[src/rtl/move_position_encoder_pkg.sv]
// Shared constants, FSM encoding and one-hot helpers for the keypad move encoder.
package move_position_encoder_pkg;

    localparam int unsigned N_CELLS = 9;
    localparam int unsigned POS_W   = 4;
    localparam logic [POS_W-1:0] POS_NONE = 4'd0;

    typedef enum logic [1:0] {
        IDLE,
        CHECK,
        HOLD,
        RELEASE
    } state_e;

    function automatic logic [3:0] popcount(input logic [N_CELLS-1:0] v);
        logic [3:0] n;
        n = '0;
        for (int k = 0; k < N_CELLS; k++) begin
            n = n + 4'(v[k]);
        end
        return n;
    endfunction

    // OR of every set bit's position: exact for one-hot input, no priority chain.
    function automatic logic [POS_W-1:0] encode_onehot(input logic [N_CELLS-1:0] v);
        logic [POS_W-1:0] pos;
        pos = POS_NONE;
        for (int k = 0; k < N_CELLS; k++) begin
            if (v[k]) pos = pos | POS_W'(k + 1);
        end
        return pos;
    endfunction

endpackage

[src/rtl/move_position_encoder_if.sv]
// Keypad-to-controller bundle: raw keys and board state in, position handshake and error pulses out.
interface move_position_encoder_if;
    import move_position_encoder_pkg::*;

    logic [N_CELLS-1:0] key_in;
    logic [N_CELLS-1:0] board_occ;
    logic [POS_W-1:0]   pos_out;
    logic               pos_valid;
    logic               pos_ready;
    logic               err_multi;
    logic               err_occ;

    modport master (
        input  key_in, board_occ, pos_ready,
        output pos_out, pos_valid, err_multi, err_occ
    );

    modport slave (
        output key_in, board_occ, pos_ready,
        input  pos_out, pos_valid, err_multi, err_occ
    );

endinterface

[src/rtl/move_position_encoder_key_debouncer.sv]
// Two-flop synchroniser plus hold-time debouncer; key_stable updates only after the synced
// vector has been unchanged for DEBOUNCE_CYCLES cycles.
module key_debouncer #(
    parameter int unsigned DEBOUNCE_CYCLES = 16,
    parameter int unsigned WIDTH           = 9
) (
    input  logic             clk,
    input  logic             rst,
    input  logic [WIDTH-1:0] key_raw,
    output logic [WIDTH-1:0] key_stable
);

    localparam int unsigned CNT_W = $clog2(DEBOUNCE_CYCLES);
    localparam logic [CNT_W-1:0] CNT_MAX   = CNT_W'(DEBOUNCE_CYCLES - 1);
    localparam logic [CNT_W-1:0] CNT_LATCH = CNT_W'(DEBOUNCE_CYCLES - 2);

    logic [WIDTH-1:0] sync1_q;
    logic [WIDTH-1:0] sync2_q;
    logic [CNT_W-1:0] cnt_q;
    logic             changed;

    // sync1_q is the next value of the synced vector, so a mismatch marks a change one cycle early.
    assign changed = (sync1_q != sync2_q);

    always_ff @(posedge clk) begin
        if (rst) begin
            sync1_q    <= '0;
            sync2_q    <= '0;
            cnt_q      <= '0;
            key_stable <= '0;
        end else begin
            // NOTE: non-blocking assignments keep sync1->sync2 a true two-stage pipeline.
            sync1_q <= key_raw;
            sync2_q <= sync1_q;
            if (changed) begin
                cnt_q <= '0;
            end else begin
                if (cnt_q != CNT_MAX) cnt_q <= cnt_q + CNT_W'(1);
                if (cnt_q >= CNT_LATCH) key_stable <= sync2_q;
            end
        end
    end

endmodule

[src/rtl/move_position_encoder.sv]
// Debounced 9-key to position 1..9 encoder with valid/ready hand-off to the turn FSM.
// Optional occupied-cell rejection is enabled by defining MOVE_OCC_CHECK_EN.
module move_position_encoder #(
    parameter int unsigned DEBOUNCE_CYCLES = 16,
    parameter int unsigned N_CELLS         = 9
) (
    input  logic                   clk,
    input  logic                   rst,
    move_position_encoder_if.master bus
);
    import move_position_encoder_pkg::*;

    logic [N_CELLS-1:0] key_stable;
    state_e             state_q;
    logic [POS_W-1:0]   pos_q;
    logic               valid_q;
    logic               err_multi_q;
    logic               err_occ_q;

    key_debouncer #(
        .DEBOUNCE_CYCLES(DEBOUNCE_CYCLES),
        .WIDTH          (N_CELLS)
    ) u_debouncer (
        .clk       (clk),
        .rst       (rst),
        .key_raw   (bus.key_in),
        .key_stable(key_stable)
    );

`ifdef MOVE_OCC_CHECK_EN
    logic occ_hit;
    assign occ_hit = |(key_stable & bus.board_occ);
`else
    logic unused_board_occ;
    assign unused_board_occ = ^bus.board_occ;
`endif

    always_ff @(posedge clk) begin
        if (rst) begin
            state_q     <= IDLE;
            pos_q       <= POS_NONE;
            valid_q     <= 1'b0;
            err_multi_q <= 1'b0;
            err_occ_q   <= 1'b0;
        end else begin
            err_multi_q <= 1'b0;
            err_occ_q   <= 1'b0;
            case (state_q)
                IDLE: begin
                    if (key_stable != '0) state_q <= CHECK;
                end
                CHECK: begin
                    if (popcount(key_stable) > 4'd1) begin
                        err_multi_q <= 1'b1;
                        state_q     <= RELEASE;
                    end
`ifdef MOVE_OCC_CHECK_EN
                    else if (occ_hit) begin
                        err_occ_q <= 1'b1;
                        state_q   <= RELEASE;
                    end
`endif
                    else if (key_stable != '0) begin
                        pos_q   <= encode_onehot(key_stable);
                        valid_q <= 1'b1;
                        state_q <= HOLD;
                    end else begin
                        state_q <= IDLE;
                    end
                end
                HOLD: begin
                    if (bus.pos_ready) begin
                        pos_q   <= POS_NONE;
                        valid_q <= 1'b0;
                        state_q <= RELEASE;
                    end
                end
                RELEASE: begin
                    // The key must be seen released before another press is accepted.
                    if (key_stable == '0) state_q <= IDLE;
                end
                default: state_q <= IDLE;
            endcase
        end
    end

    assign bus.pos_out   = pos_q;
    assign bus.pos_valid = valid_q;
    assign bus.err_multi = err_multi_q;
    assign bus.err_occ   = err_occ_q;

endmodule
[src/flat_wrapper.sv]
// flat-port wrapper written by rule: the top's interface ports become plain ports
module move_position_encoder_flat import move_position_encoder_pkg::*;
#(
    parameter int unsigned DEBOUNCE_CYCLES = 16,
    parameter int unsigned N_CELLS         = 9
)
  (clk, rst, bus_key_in, bus_board_occ, bus_pos_ready, bus_pos_out, bus_pos_valid, bus_err_multi, bus_err_occ);
  move_position_encoder_if bus_i ();
  input  logic clk;
  input  logic rst;
  input wire logic [$bits(bus_i.key_in)-1:0] bus_key_in;
  input wire logic [$bits(bus_i.board_occ)-1:0] bus_board_occ;
  input wire logic [$bits(bus_i.pos_ready)-1:0] bus_pos_ready;
  output wire logic [$bits(bus_i.pos_out)-1:0] bus_pos_out;
  output wire logic [$bits(bus_i.pos_valid)-1:0] bus_pos_valid;
  output wire logic [$bits(bus_i.err_multi)-1:0] bus_err_multi;
  output wire logic [$bits(bus_i.err_occ)-1:0] bus_err_occ;
  assign bus_i.key_in = bus_key_in;
  assign bus_i.board_occ = bus_board_occ;
  assign bus_i.pos_ready = bus_pos_ready;
  assign bus_pos_out = bus_i.pos_out;
  assign bus_pos_valid = bus_i.pos_valid;
  assign bus_err_multi = bus_i.err_multi;
  assign bus_err_occ = bus_i.err_occ;
  move_position_encoder #(.DEBOUNCE_CYCLES(DEBOUNCE_CYCLES), .N_CELLS(N_CELLS)) u_core (.clk(clk), .rst(rst), .bus(bus_i));
endmodule
[config.mk]
export PLATFORM = ihp-sg13g2
export DESIGN_NAME = move_position_encoder_flat
export DESIGN_NICKNAME = d
export VERILOG_FILES = /design/src/rtl/move_position_encoder_pkg.sv /design/src/rtl/move_position_encoder_if.sv /design/src/rtl/move_position_encoder_key_debouncer.sv /design/src/rtl/move_position_encoder.sv /design/src/flat_wrapper.sv
export SDC_FILE = /design/constraint.sdc
export NUM_CORES = 1
export LEC_CHECK = 0
export BUFFER_PORTS_ARGS = -buffer_cell sg13g2_buf_2
export CORE_MARGIN = 20
export CORE_UTILIZATION = 60
export CTS_BUF_LIST = sg13g2_buf_16
export CTS_CLUSTER_SIZE = 7
export DETAILED_ROUTE_END_ITERATION = 7
export GPL_TIMING_DRIVEN = 0
export HOLD_SLACK_MARGIN = 0.06
export PLACE_DENSITY_LB_ADDON = 0.05
export SLEW_MARGIN = 20
export SYNTH_ARGS = -nofsm -noshare
export SYNTH_HDL_FRONTEND = slang
export SYNTH_SLANG_ARGS = --single-unit
[constraint.sdc]
create_clock -name clk -period 2.6 [get_ports clk]
set_clock_uncertainty 0.05 [all_clocks]
set_input_delay 0.26 -clock clk [delete_from_list [all_inputs] [get_ports clk]]
set_output_delay 0.26 -clock clk [all_outputs]
set_load 0.03 [all_outputs]
==> results of run 1 <==
## worst reg2reg max path: stages (launching register included)
cell and delay [ns]:
dfrbpq_1 0.20, xor2_1 0.11, nor4_1 0.18, nand4_1 0.23, nor4_2 0.21, buf_1 0.21
buf_8 0.12, buf_1 0.17, nand2b_1 0.13, a21oi_2 0.06
## per-stage QoR
| step | utilization | instance area, um2 |
|---|---|---|
| after floorplan | - | 3720 |
| after global placement | 0.713 | 3860 |
| after detailed placement | 0.724 | 3920 |
| after CTS | 0.801 | 4330 |
| after global routing | 0.801 | 4330 |
| final | 0.801 | 4330 |
## layer usage
layer | GRT usage | share of wire | wire length [um] | vias up
Metal5 | 0 | 0 | 0 | -
Metal3 | 0.0800 | 0.36 | 1980 | 36
Metal1 | - | - | - | 769
Metal4 | 0.00141 | 0.049 | 270 | 0
Metal2 | 0.174 | 0.59 | 3210 | 610
## placed cells by master, fill, tap and decap left out, types with 2 or more instances in the layout
master    count
a21o_1        3
a21oi_1      17
and2_1        4
buf_1        13
buf_16        9
buf_2        17
buf_4         2
buf_8         2
dfrbpq_1     39
inv_1         8
mux2_1        7
nand2_1      13
nand2b_1     11
nand3_1       4
nand3b_1      2
nor2_1       13
nor2b_1      19
nor3_1        9
nor4_1        3
o21ai_1       4
tiehi        39
xnor2_1       7
xor2_1        7
## power groups by stage
stage / sequential (uW) / clock, uW / combinational (uW)
after floorplan: 836 / 0 / 26.9
after global placement: 837 / 0 / 34.9
after detailed placement: 837 / 0 / 37.9
after CTS: 832 / 698 / 38.3
after global routing: 833 / 721 / 44.0
final: 832 / 691 / 39.2
## area by class of cell
type                            count  area (um2)  area share
Sequential cell                    39        1910       0.441
Multi-Input combinational cell    132        1360       0.313
Clock buffer                        9         408      0.0942
Tie cell                           40         290      0.0670
Timing Repair Buffer               24         203      0.0469
Buffer                             10         122      0.0281
Inverter                            7        38.1     0.00879
Clock inverter                      1        5.44     0.00126
## worst min-delay path by stage
stage / to / cells past startpoint / slack (ns) / from
2_1_floorplan: u_core.u_debouncer.sync2_q[1]$_SDFF_PP0_ / 1 / 0.21 / u_core.u_debouncer.sync1_q[1]$_SDFF_PP0_
6_report: u_core.u_debouncer.sync1_q[4]$_SDFF_PP0_ / 2 / 0.20 / bus_key_in[4]
5_1_grt: u_core.u_debouncer.sync1_q[4]$_SDFF_PP0_ / 2 / 0.19 / bus_key_in[4]
3_3_place_gp: u_core.u_debouncer.sync2_q[5]$_SDFF_PP0_ / 1 / 0.22 / u_core.u_debouncer.sync1_q[5]$_SDFF_PP0_
3_5_place_dp: u_core.u_debouncer.sync2_q[4]$_SDFF_PP0_ / 1 / 0.22 / u_core.u_debouncer.sync1_q[4]$_SDFF_PP0_
4_1_cts: u_core.u_debouncer.sync1_q[4]$_SDFF_PP0_ / 2 / 0.19 / bus_key_in[4]
## flip-flops by register name, summed over array words and instances (netlist names)
signal / count
u_core.bus.err_multi: 1
u_core.u_debouncer.key_stable: 9
u_core.u_debouncer.sync1_q: 9
u_core.bus.pos_valid: 1
u_core.state_q: 2
u_core.u_debouncer.cnt_q: 4
u_core.bus.pos_out: 4
u_core.u_debouncer.sync2_q: 9
## cells by family after synthesis
group	share of synthesized area
AO/OA/AOI/OAI	0.0780
XOR/XNOR	0.0591
multiplexers	0.0369
other	0.00422
flip-flops	0.555
buffers and inverters	0.0464
AND/OR/NAND/NOR	0.220
==> summary.md, run 1 <==
| Metric | Value |
|---|---|
| Status | finished, final reports clean |
| Max-slew violations | 0 |
| Seq cells post-synth | 39 |
| Clock Latency Late Sink | 0.16 ns |
| Total power | 1560 uW |
| Sequential fraction of the synthesis area | 0.555 |
| Avg Vias per Cell | 5.40 |
| Yosys cell types | 32 |
| R2R Setup Slk | 0.80 ns |
| Grt total ovfl | 0 |
| Final Hold Viols | 0 |
| Internal Power | 1350 uW |
| H-Tree Depth | 3 |
| Fin crit period | 1.80 ns |
| N_taps | 0 |
| Mean post-synth cell area | 18.1 um2 |
| Root Driver | buf_16 |
| Setup_tns | 0 ns |
| Hold Crit Class | in -> reg |
| PortBufs | 16 |
| CTS tree | done |
| Cts repair resizes | 0 |
| Final Cycle Share | 0.692 |
| Syn Inst Count | 190 |
| Synth cell count leaders | 39 x dfrbpq_1, 19 x nor2b_1, 17 x a21oi_1 |
| FILL cells | 210 |
| Routed length per placed instance | 20.8 um |
| Final GP Congestion | 0.495 |
| Hpwl dp | 4.05 mm |
| Max Buffers Root-to-Sink | 2 |
| Initial Util | 0.636 |
| RSZ-0062 raised after global routing | false |
| Leak Pwr | 0.0987 uW |
| First-pass GRT wire length | 8.94 mm |
| Die height | 116 um |
| GRT Total Usage | 0.0605 |
| Setup violations, final | 0 |
| Worst Setup EP | u_core.u_debouncer.key_stable[7]$_SDFFE_PP0P_ |
| Initial antenna violation count | 0 |
| Synth-to-layout area growth | 25.9% |
| Clock transition at path regs | 0.02 ns |
| R2R depth | 9 |
| Final hold slack | 0.204 ns |
| Largest cells by area after synthesis | dfrbpq_1 56%, nor2b_1 5.0%, a21oi_1 4.5% |
| CP required | 2.58 ns |
| Crit. End Element | register |
| Critical R2R Capture | u_core.u_debouncer.key_stable[7]$_SDFFE_PP0P_ |
| Most common cell on crit path | buf_1 |
| Worst relative slew slack | 0.920 |
| Final WS setup | 0.801 ns |
| Post-synth top area share | 0.555 |
| CORE AREA | 5410 um2 |
| Die width | 116 um |
| CTS Hold Bufs | 0 |
| # diodes | 0 |
| Worst setup path start | u_core.u_debouncer.sync2_q[3]$_SDFF_PP0_ |
| Worst-path fanout max | 8 |
| Largest stage delay on the critical path | 0.23 ns |
| Clock power share | 0.442 |
| Placed insts | 252 |
| Site row count | 19 |
| Slowest cell on the critical path | nand4_1 |
| Non-filler cells, final | 262 |
| Predominant post-synthesis flop cell | dfrbpq_1 |
| Final net count | 284 |
| Share of power burned in registers | 0.533 |
| Num ports | 28 |
| Residual DRC count | 0 |
| Crit path depth | 9 |
| Synth Warn # | 1 |
| DR vias | 1415 |
| Most numerous cell in the Yosys netlist | dfrbpq_1 |
| Max-fanout violation count | 0 |
| Worst path cell trace | xor2_1 -> nor4_1 -> nand4_1 -> nor4_2 -> buf_1 -> buf_8 -> buf_1 -> nand2b_1 -> a21oi_2 |
| Reg-to-Reg Start | u_core.u_debouncer.sync2_q[3]$_SDFF_PP0_ |
| Final WL | 5.46 mm |
| Critical path class | reg -> reg |
| Synth Cell Area | 3440 um2 |
| Combinational power share | 0.025 |
| CP arrival | 1.78 ns |
| Clk sink count | 39 |
| Drt pass-1 iters | 4 |
| Routed Antenna Nets | 0 |
| Pin count of the biggest net entering global routing | 9 |
| Total CTS buffers | 9 |
| Fmax | 0.556 GHz |
| Largest area contributor in the netlist | dfrbpq_1 |
| Setup slack at placement | 0.827 ns |
| CP Launch Type | register |
| Initial drt markers | 108 |
| Setup Buffers After CTS | 0 |
| Share of cells above drive strength 1 | 0.130 |
| Max_cap viols | 0 |
| Switching share of total power | 0.137 |
| Vias in the first global route | 1479 |
| Worst VDD drop | 1.56 mV |
| Pwr per Cell Area | 360 nW/um2 |
| P_sw | 214 uW |
| Critical path buffers and inverters | 3 |
| Worst path top cell family by delay | simple AND/OR/NAND/NOR gates |
| Die Area | 13400 um2 |
| Worst slew pin tran | 0.201 ns |
Note: power is estimated with default switching activity, not from simulation.
==> run 2, diff against run 1 <==
- ABC_AREA: default -> 1
- CORE_UTILIZATION: 60 -> 56
- clock period: 2.6 -> 1.85 ns (I/O delays scaled with it)
==> run 2 against run 1 <==
Worst hold slack got worse by 0.075 ns. Largest power group unchanged. Critical path type unchanged. Critical endpoint unchanged. Synthesized cell count increased by 1.6%. Total power increased by 40%. Via count decreased by 5.8%.
==> summary.md, run 2 <==
| Metric | Value |
|---|---|
| Status | finished, final reports clean |
| Top flop regs | u_core.u_debouncer.key_stable: 9 flops, u_core.u_debouncer.sync1_q: 9 flops, u_core.u_debouncer.sync2_q: 9 flops |
| Worst path top cell family by delay | buffers and inverters |
| Clock transition at path regs | 0.02 ns (about the same) |
| Pwr per Cell Area | 523 nW/um2 (+45%) |
| Most common cell on crit path | buf_1 |
| Drt pass-1 iters | 4 (unchanged) |
| Synth Cell Area | 3300 um2 (-4.1%) |
| DR vias | 1333 (-5.8%) |
| Die Area | 13600 um2 (+1.8%) |
| Worst-path fanout max | 8 (unchanged) |
| Worst path cell trace | xnor2_1 -> nand3_1 -> nor4_1 -> nand4_1 -> inv_1 -> nand4_1 -> buf_1 -> buf_1 -> buf_1 -> buf_2 -> o21ai_1 -> a21oi_1 |
| Final net count | 286 (+0.70%) |
| Vias in the first global route | 1325 (-10%) |
| Crit. End Element | register |
| Syn Inst Count | 193 (+1.6%) |
| N_taps | 0 (unchanged) |
| Max Buffers Root-to-Sink | 2 (unchanged) |
| Largest area contributor in the netlist | dfrbpq_1 |
| Hpwl dp | 3.77 mm (-7.1%) |
| Predominant post-synthesis flop cell | dfrbpq_1 |
| Share of cells above drive strength 1 | 0.170 (+0.0407) |
| Routed Antenna Nets | 0 (unchanged) |
| Initial Util | 0.602 (-0.0335) |
| Initial antenna violation count | 0 (unchanged) |
| Largest stage delay on the critical path | 0.19 ns (-0.04 ns) |
| Initial drt markers | 49 (-55%) |
| Clk sink count | 39 (unchanged) |
| Critical path buffers and inverters | 5 (+2) |
| Worst VDD drop | 6.77 mV (+330%) |
| Hold Crit Class | in -> reg |
| Residual DRC count | 0 (unchanged) |
| Routed length per placed instance | 18.3 um (-12%) |
| Placed insts | 253 (+0.40%) |
| H-Tree Depth | 3 (unchanged) |
| Root Driver | buf_16 |
| Final Hold Viols | 0 (unchanged) |
| Max_cap viols | 0 (unchanged) |
| First-pass GRT wire length | 7.91 mm (-12%) |
| Final Cycle Share | 0.895 (+0.203) |
| Max-fanout violation count | 0 (unchanged) |
| Grt total ovfl | 0 (unchanged) |
| CP Launch Type | register |
| Final GP Congestion | 0.511 (+3.2%) |
| CORE AREA | 5480 um2 (+1.3%) |
| Fmax | 0.604 GHz (+8.7%) |
| Mean post-synth cell area | 17.1 um2 (-5.6%) |
| GRT Total Usage | 0.0516 (-0.00892) |
| Setup_tns | 0 ns (unchanged) |
| Worst slew pin tran | 0.166 ns (-0.0350 ns) |
| PortBufs | 17 (+1) |
| Most numerous cell in the Yosys netlist | dfrbpq_1 |
| CTS tree | done |
| Synth-to-layout area growth | 26.9% |
| CTS Hold Bufs | 0 (unchanged) |
| Yosys cell types | 22 (-31%) |
| Die width | 117 um (+0.91%) |
| Setup violations, final | 0 (unchanged) |
| Post-synth top area share | 0.579 (+0.0235) |
| RSZ-0062 raised after global routing | false |
| Non-filler cells, final | 264 (+0.76%) |
| Site row count | 19 (unchanged) |
| CP required | 1.83 ns (-0.75 ns) |
| Avg Vias per Cell | 5.05 (-6.5%) |
| Num ports | 28 (unchanged) |
| Largest cells by area after synthesis | dfrbpq_1 58%, nand2_1 6.2%, a21oi_1 5.2% |
| Most frequent cells in the layout | 39 x dfrbpq_1, 39 x tiehi, 28 x nand2_1 |
| Clock Latency Late Sink | 0.16 ns (about the same) |
| Seq cells post-synth | 39 (unchanged) |
| Slowest cell on the critical path | dfrbpq_1 |
| Sequential fraction of the synthesis area | 0.579 (+0.0235) |
| # diodes | 0 (unchanged) |
| Worst relative slew slack | 0.934 (+0.0140) |
| CP arrival | 1.64 ns (-0.14 ns) |
| Synth cell count leaders | 39 x dfrbpq_1, 28 x nand2_1, 19 x a21oi_1, 19 x nor2b_1, 16 x nand3_1 |
| Total CTS buffers | 9 (unchanged) |
| Pin count of the biggest net entering global routing | 9 (unchanged) |
| Die height | 117 um (+0.91%) |
| Critical path class | reg -> reg |
| Fin crit period | 1.66 ns (-0.143 ns) |
| Synth Warn # | 1 (unchanged) |
| Max-slew violations | 0 (unchanged) |
| Final WL | 4.83 mm (-11%) |
| Leak Pwr | 0.112 uW (+13%) |
## run 2: cell count changes after synthesis, moves of 8 or more
cell / previous run / this run
nand2_1: 13 / 28
nand3_1: 4 / 16
nand2b_1: 11 / 0
nor3_1: 9 / 0
nor2_1: 13 / 5
## run 2: timing repair
action | CTS | global route
setup endpoints to repair | 0 | 3
setup buffers | 0 | 1
gates resized for setup | 0 | 1
## run 2: path summary, 6_finish.rpt
path                                                 start                                            end  slack, ns  cells past startpoint
setup / recovery  u_core.u_debouncer.sync2_q[4]$_SDFF_PP0_  u_core.u_debouncer.key_stable[7]$_SDFFE_PP0P_       0.19                     12
hold / removal                               bus_key_in[7]       u_core.u_debouncer.sync1_q[7]$_SDFF_PP0_       0.13                      2
setup reg to reg  u_core.u_debouncer.sync2_q[4]$_SDFF_PP0_  u_core.u_debouncer.key_stable[7]$_SDFFE_PP0P_       0.19                     12
hold reg to reg   u_core.u_debouncer.sync1_q[7]$_SDFF_PP0_       u_core.u_debouncer.sync2_q[7]$_SDFF_PP0_       0.22                      1
## run 2: cell type report
cell class                 count  area (um2)
fill                         234        1290
clock buffer                   9         408
multi-input combinational    130        1240
timing repair buffer          23         200
inverter                      16        94.3
sequential                    39        1910
clock inverter                 1        5.44
tie                           40         290
buffer                         6        43.5
## run 2: cells by family (layout without fill, tap and decap cells)
family / after synthesis / in the layout / synth area share
compound gates: 30 / 30 / 0.0825
xor+xnor: 11 / 11 / 0.0484
buf+inv: 22 / 55 / 0.0418
flops: 39 / 39 / 0.579
other cells: 2 / 40 / 0.00440
simple gates: 89 / 89 / 0.244
## run 2: layer usage
metal | global-route usage | vias up | wire, um
Metal1 | - | 755 | -
Metal2 | 0.133 | 560 | 2740
Metal3 | 0.0799 | 18 | 1980
Metal5 | 0 | - | 0
Metal4 | 0 | 0 | 109
## run 2: through the flow
step                      cell area, um2  total power [uW]  setup WS, ns  hold WS (ns)   util
after floorplan                     3580              1210         0.417         0.215      -
after global placement              3730              1230         0.213         0.218  0.681
after detailed placement            3770              1230        0.0639         0.220  0.687
after CTS                           4180              2210         0.129         0.121  0.763
after global routing                4190              2240      0.000999         0.119  0.764
final                               4190              2190         0.194         0.129  0.764
## run 2: where the power goes
group	internal, uW	switching [uW]
Sequential	1160	7.39
Clock	707	262
Combinational	24.6	28.5
Total	1890	298
==> run 3, diff against run 2 <==
- BUFFER_PORTS_ARGS: -buffer_cell sg13g2_buf_2 -> default
- CORE_ASPECT_RATIO: default -> 1.5
- CORE_UTILIZATION: 56 -> 30
- DONT_BUFFER_PORTS: default -> 1
==> run 3 against run 2 <==
Sequential share of layout area fell by 0.62 points. Cell area is 1.4% higher. Worst setup slack worse by 0.0044 ns. Via count shrank 5.6%. Clock power increased by 0.8%. Critical path depth up 6. Worst hold slack got worse by 0.011 ns. Cell count is 1.1% lower. Register-to-register slack is essentially flat. Routed wire length up 5.3%. Largest power group unchanged. Highest routed layer unchanged.
==> summary.md, run 3 (same netlist as run 2, synthesis figures left out) <==
| Metric | Value |
|---|---|
| PortBufs | 0 (-17) |
| Fin util | 0.399 (-0.366) |
| Critical path class | reg -> reg |
| N_taps | 0 (unchanged) |
| Reg-to-Reg Start | u_core.u_debouncer.key_stable[0]$_SDFFE_PP0P_ |
| Vias in the first global route | 1254 (-5.4%) |
| GR Layer Usage Metal3 | 0.0474 (-0.0326) |
| Total CTS buffers | 9 (unchanged) |
| Critical path buffers and inverters | 3 (-2) |
| Final GP Congestion | 0.474 (-7.3%) |
| Finished Cell Area | 4250 um2 (+1.4%) |
| CTS tree | done |
| Share of cells above drive strength 1 | 0.126 (-0.0440) |
| Final net count | 283 (-1.0%) |
| Setup_tns | 0 ns (unchanged) |
| Slowest cell on the critical path | dfrbpq_1 |
| H-Tree Depth | 3 (unchanged) |
| Final Hold Viols | 0 (unchanged) |
| Drt pass-1 iters | 4 (unchanged) |
| Worst path cell trace | inv_2 -> nand2_2 -> nand3_1 -> nand2_1 -> nand2_1 -> nand3_1 -> buf_1 -> nor2b_1 -> and2_1 -> nand2_2 -> nor2_2 -> nand2_2 -> nand2_1 -> nand2_2 -> buf_4 -> nand3_1 -> nand2_1 -> nor2b_2 |
| RSZ-0062 raised after global routing | false |
| Hpwl dp | 3.93 mm (+4.3%) |
| Total power | 2200 uW (+0.60%) |
| Num ports | 28 (unchanged) |
| Fin crit period | 1.66 ns (+0.00440 ns) |
| Worst setup path start | u_core.u_debouncer.key_stable[0]$_SDFFE_PP0P_ |
| Clock Latency Late Sink | 0.16 ns (about the same) |
| Pin count of the biggest net entering global routing | 9 (unchanged) |
| Final WL | 5.09 mm (+5.3%) |
| Area of placed instances | 3610 um2 (-4.1%) |
| Routed Antenna Nets | 0 (unchanged) |
| Avg Vias per Cell | 4.82 (-4.5%) |
| GR peak layer | Metal2 |
| Grt total ovfl | 0 (unchanged) |
| Crit. End Element | register |
| GRT Total Usage | 0.0363 (-0.0153) |
| Setup violations, final | 0 (unchanged) |
| Setup slack at placement | 0.0461 ns (-0.0178 ns) |
| CP Launch Type | register |
| Hold path start | rst |
| Die width | 126 um (+7.6%) |
| Max Buffers Root-to-Sink | 2 (unchanged) |
| Final WS setup | 0.190 ns (-0.00440 ns) |
| Worst VDD drop | 3.68 mV (-46%) |
| Most frequent cells in the layout | 39 x dfrbpq_1, 39 x tiehi, 27 x nand2_1 |
| Worst path top cell family by delay | simple AND/OR/NAND/NOR gates |
| First-pass GRT wire length | 8.15 mm (+3.1%) |
| Residual DRC count | 0 (unchanged) |
| Final Cycle Share | 0.897 (+0.00238) |
| Initial antenna violation count | 0 (unchanged) |
| Die height | 168 um (+44%) |
| Status | finished, final reports clean |
| Synth-to-layout area growth | 28.7% |
| CP arrival | 1.65 ns (about the same) |
| CP required | 1.84 ns (about the same) |
| Initial drt markers | 27 (-45%) |
| Max-slew violations | 0 (unchanged) |
| Leak Pwr | 0.423 uW (+280%) |
| Top flop regs | u_core.u_debouncer.key_stable: 9 flops, u_core.u_debouncer.sync1_q: 9 flops, u_core.u_debouncer.sync2_q: 9 flops |
| Pwr per Cell Area | 519 nW/um2 (-0.78%) |
| Fmax | 0.602 GHz (-0.26%) |
| Hold Crit Class | in -> reg |
| Metal4 usage | 0 (unchanged) |
| Largest stage delay on the critical path | 0.21 ns (+0.02 ns) |
| Clk sink count | 39 (unchanged) |
| Clock transition at path regs | 0.02 ns (about the same) |
| Worst slew pin tran | 0.206 ns (+0.0403 ns) |
| Metal2 GRT Util | 0.105 (-0.0280) |
| Max_cap viols | 0 (unchanged) |
| Site row count | 33 (+14) |
| CORE AREA | 10700 um2 (+94%) |
| DR vias | 1259 (-5.6%) |
| Root Driver | buf_16 |
| FILL cells | 675 (+190%) |
| # diodes | 0 (unchanged) |
| Routed length per placed instance | 19.5 um (+6.5%) |
| Die Area | 21200 um2 (+55%) |
| Worst relative slew slack | 0.918 (-0.0161) |
| Worst-path fanout max | 4 (-4) |
| Max-fanout violation count | 0 (unchanged) |
| Initial Util | 0.310 (-0.292) |
[run 3: cell count changes in the layout (fill, tap and decap cells not counted), sizes merged]
cell / change
buf: -12
dlygate4sd3: +9
[run 3: repair_timing]
item | in CTS | in global routing
hold endpoints to repair | 9 | 0
setup buffers | 0 | 6
gates resized for setup | 0 | 4
hold buffers | 9 | 0
endpoints found under the setup margin | 0 | 12
[run 3: power by group]
| group | switching, uW | total, uW | internal, uW |
|---|---|---|---|
| Sequential | 6.60 | 1170 | 1160 |
| Combinational | 29.2 | 58.7 | 29.5 |
| Clock | 270 | 977 | 707 |
[run 3: layout make-up]
| type | instances | area, um2 | share of cell area |
|---|---|---|---|
| Buffer | 6 | 43.5 | 0.0103 |
| Clock buffer | 9 | 408 | 0.0961 |
| Clock inverter | 1 | 5.44 | 0.00128 |
| Inverter | 16 | 94.3 | 0.0222 |
| Multi-Input combinational cell | 130 | 1260 | 0.296 |
| Sequential cell | 39 | 1910 | 0.450 |
| Tie cell | 40 | 290 | 0.0683 |
| Timing Repair Buffer | 20 | 238 | 0.0560 |
[run 3: final timing paths]
path	end	slack, ns	cells past startpoint
min	u_core.u_debouncer.sync2_q[1]$_SDFF_PP0_	0.12	2
min reg2reg	u_core.u_debouncer.sync2_q[4]$_SDFF_PP0_	0.23	1
max	u_core.bus.pos_out[0]$_SDFFE_PP0P_	0.19	18
max reg2reg	u_core.bus.pos_out[0]$_SDFFE_PP0P_	0.19	18
[run 3: metrics by stage]
step | instances | hold WS (ns)
6_report | 261 | 0.118
5_1_grt | 261 | 0.118
4_1_cts | 255 | 0.112
3_5_place_dp | 236 | 0.220
3_3_place_gp | 231 | 0.220
2_1_floorplan | 231 | 0.215
[run 3: layer usage]
layer / vias to the layer above / wire [um]
Metal1: 759 / -
Metal2: 492 / 3240
Metal3: 8 / 1800
Metal4: 0 / 50
Metal5: - / 0
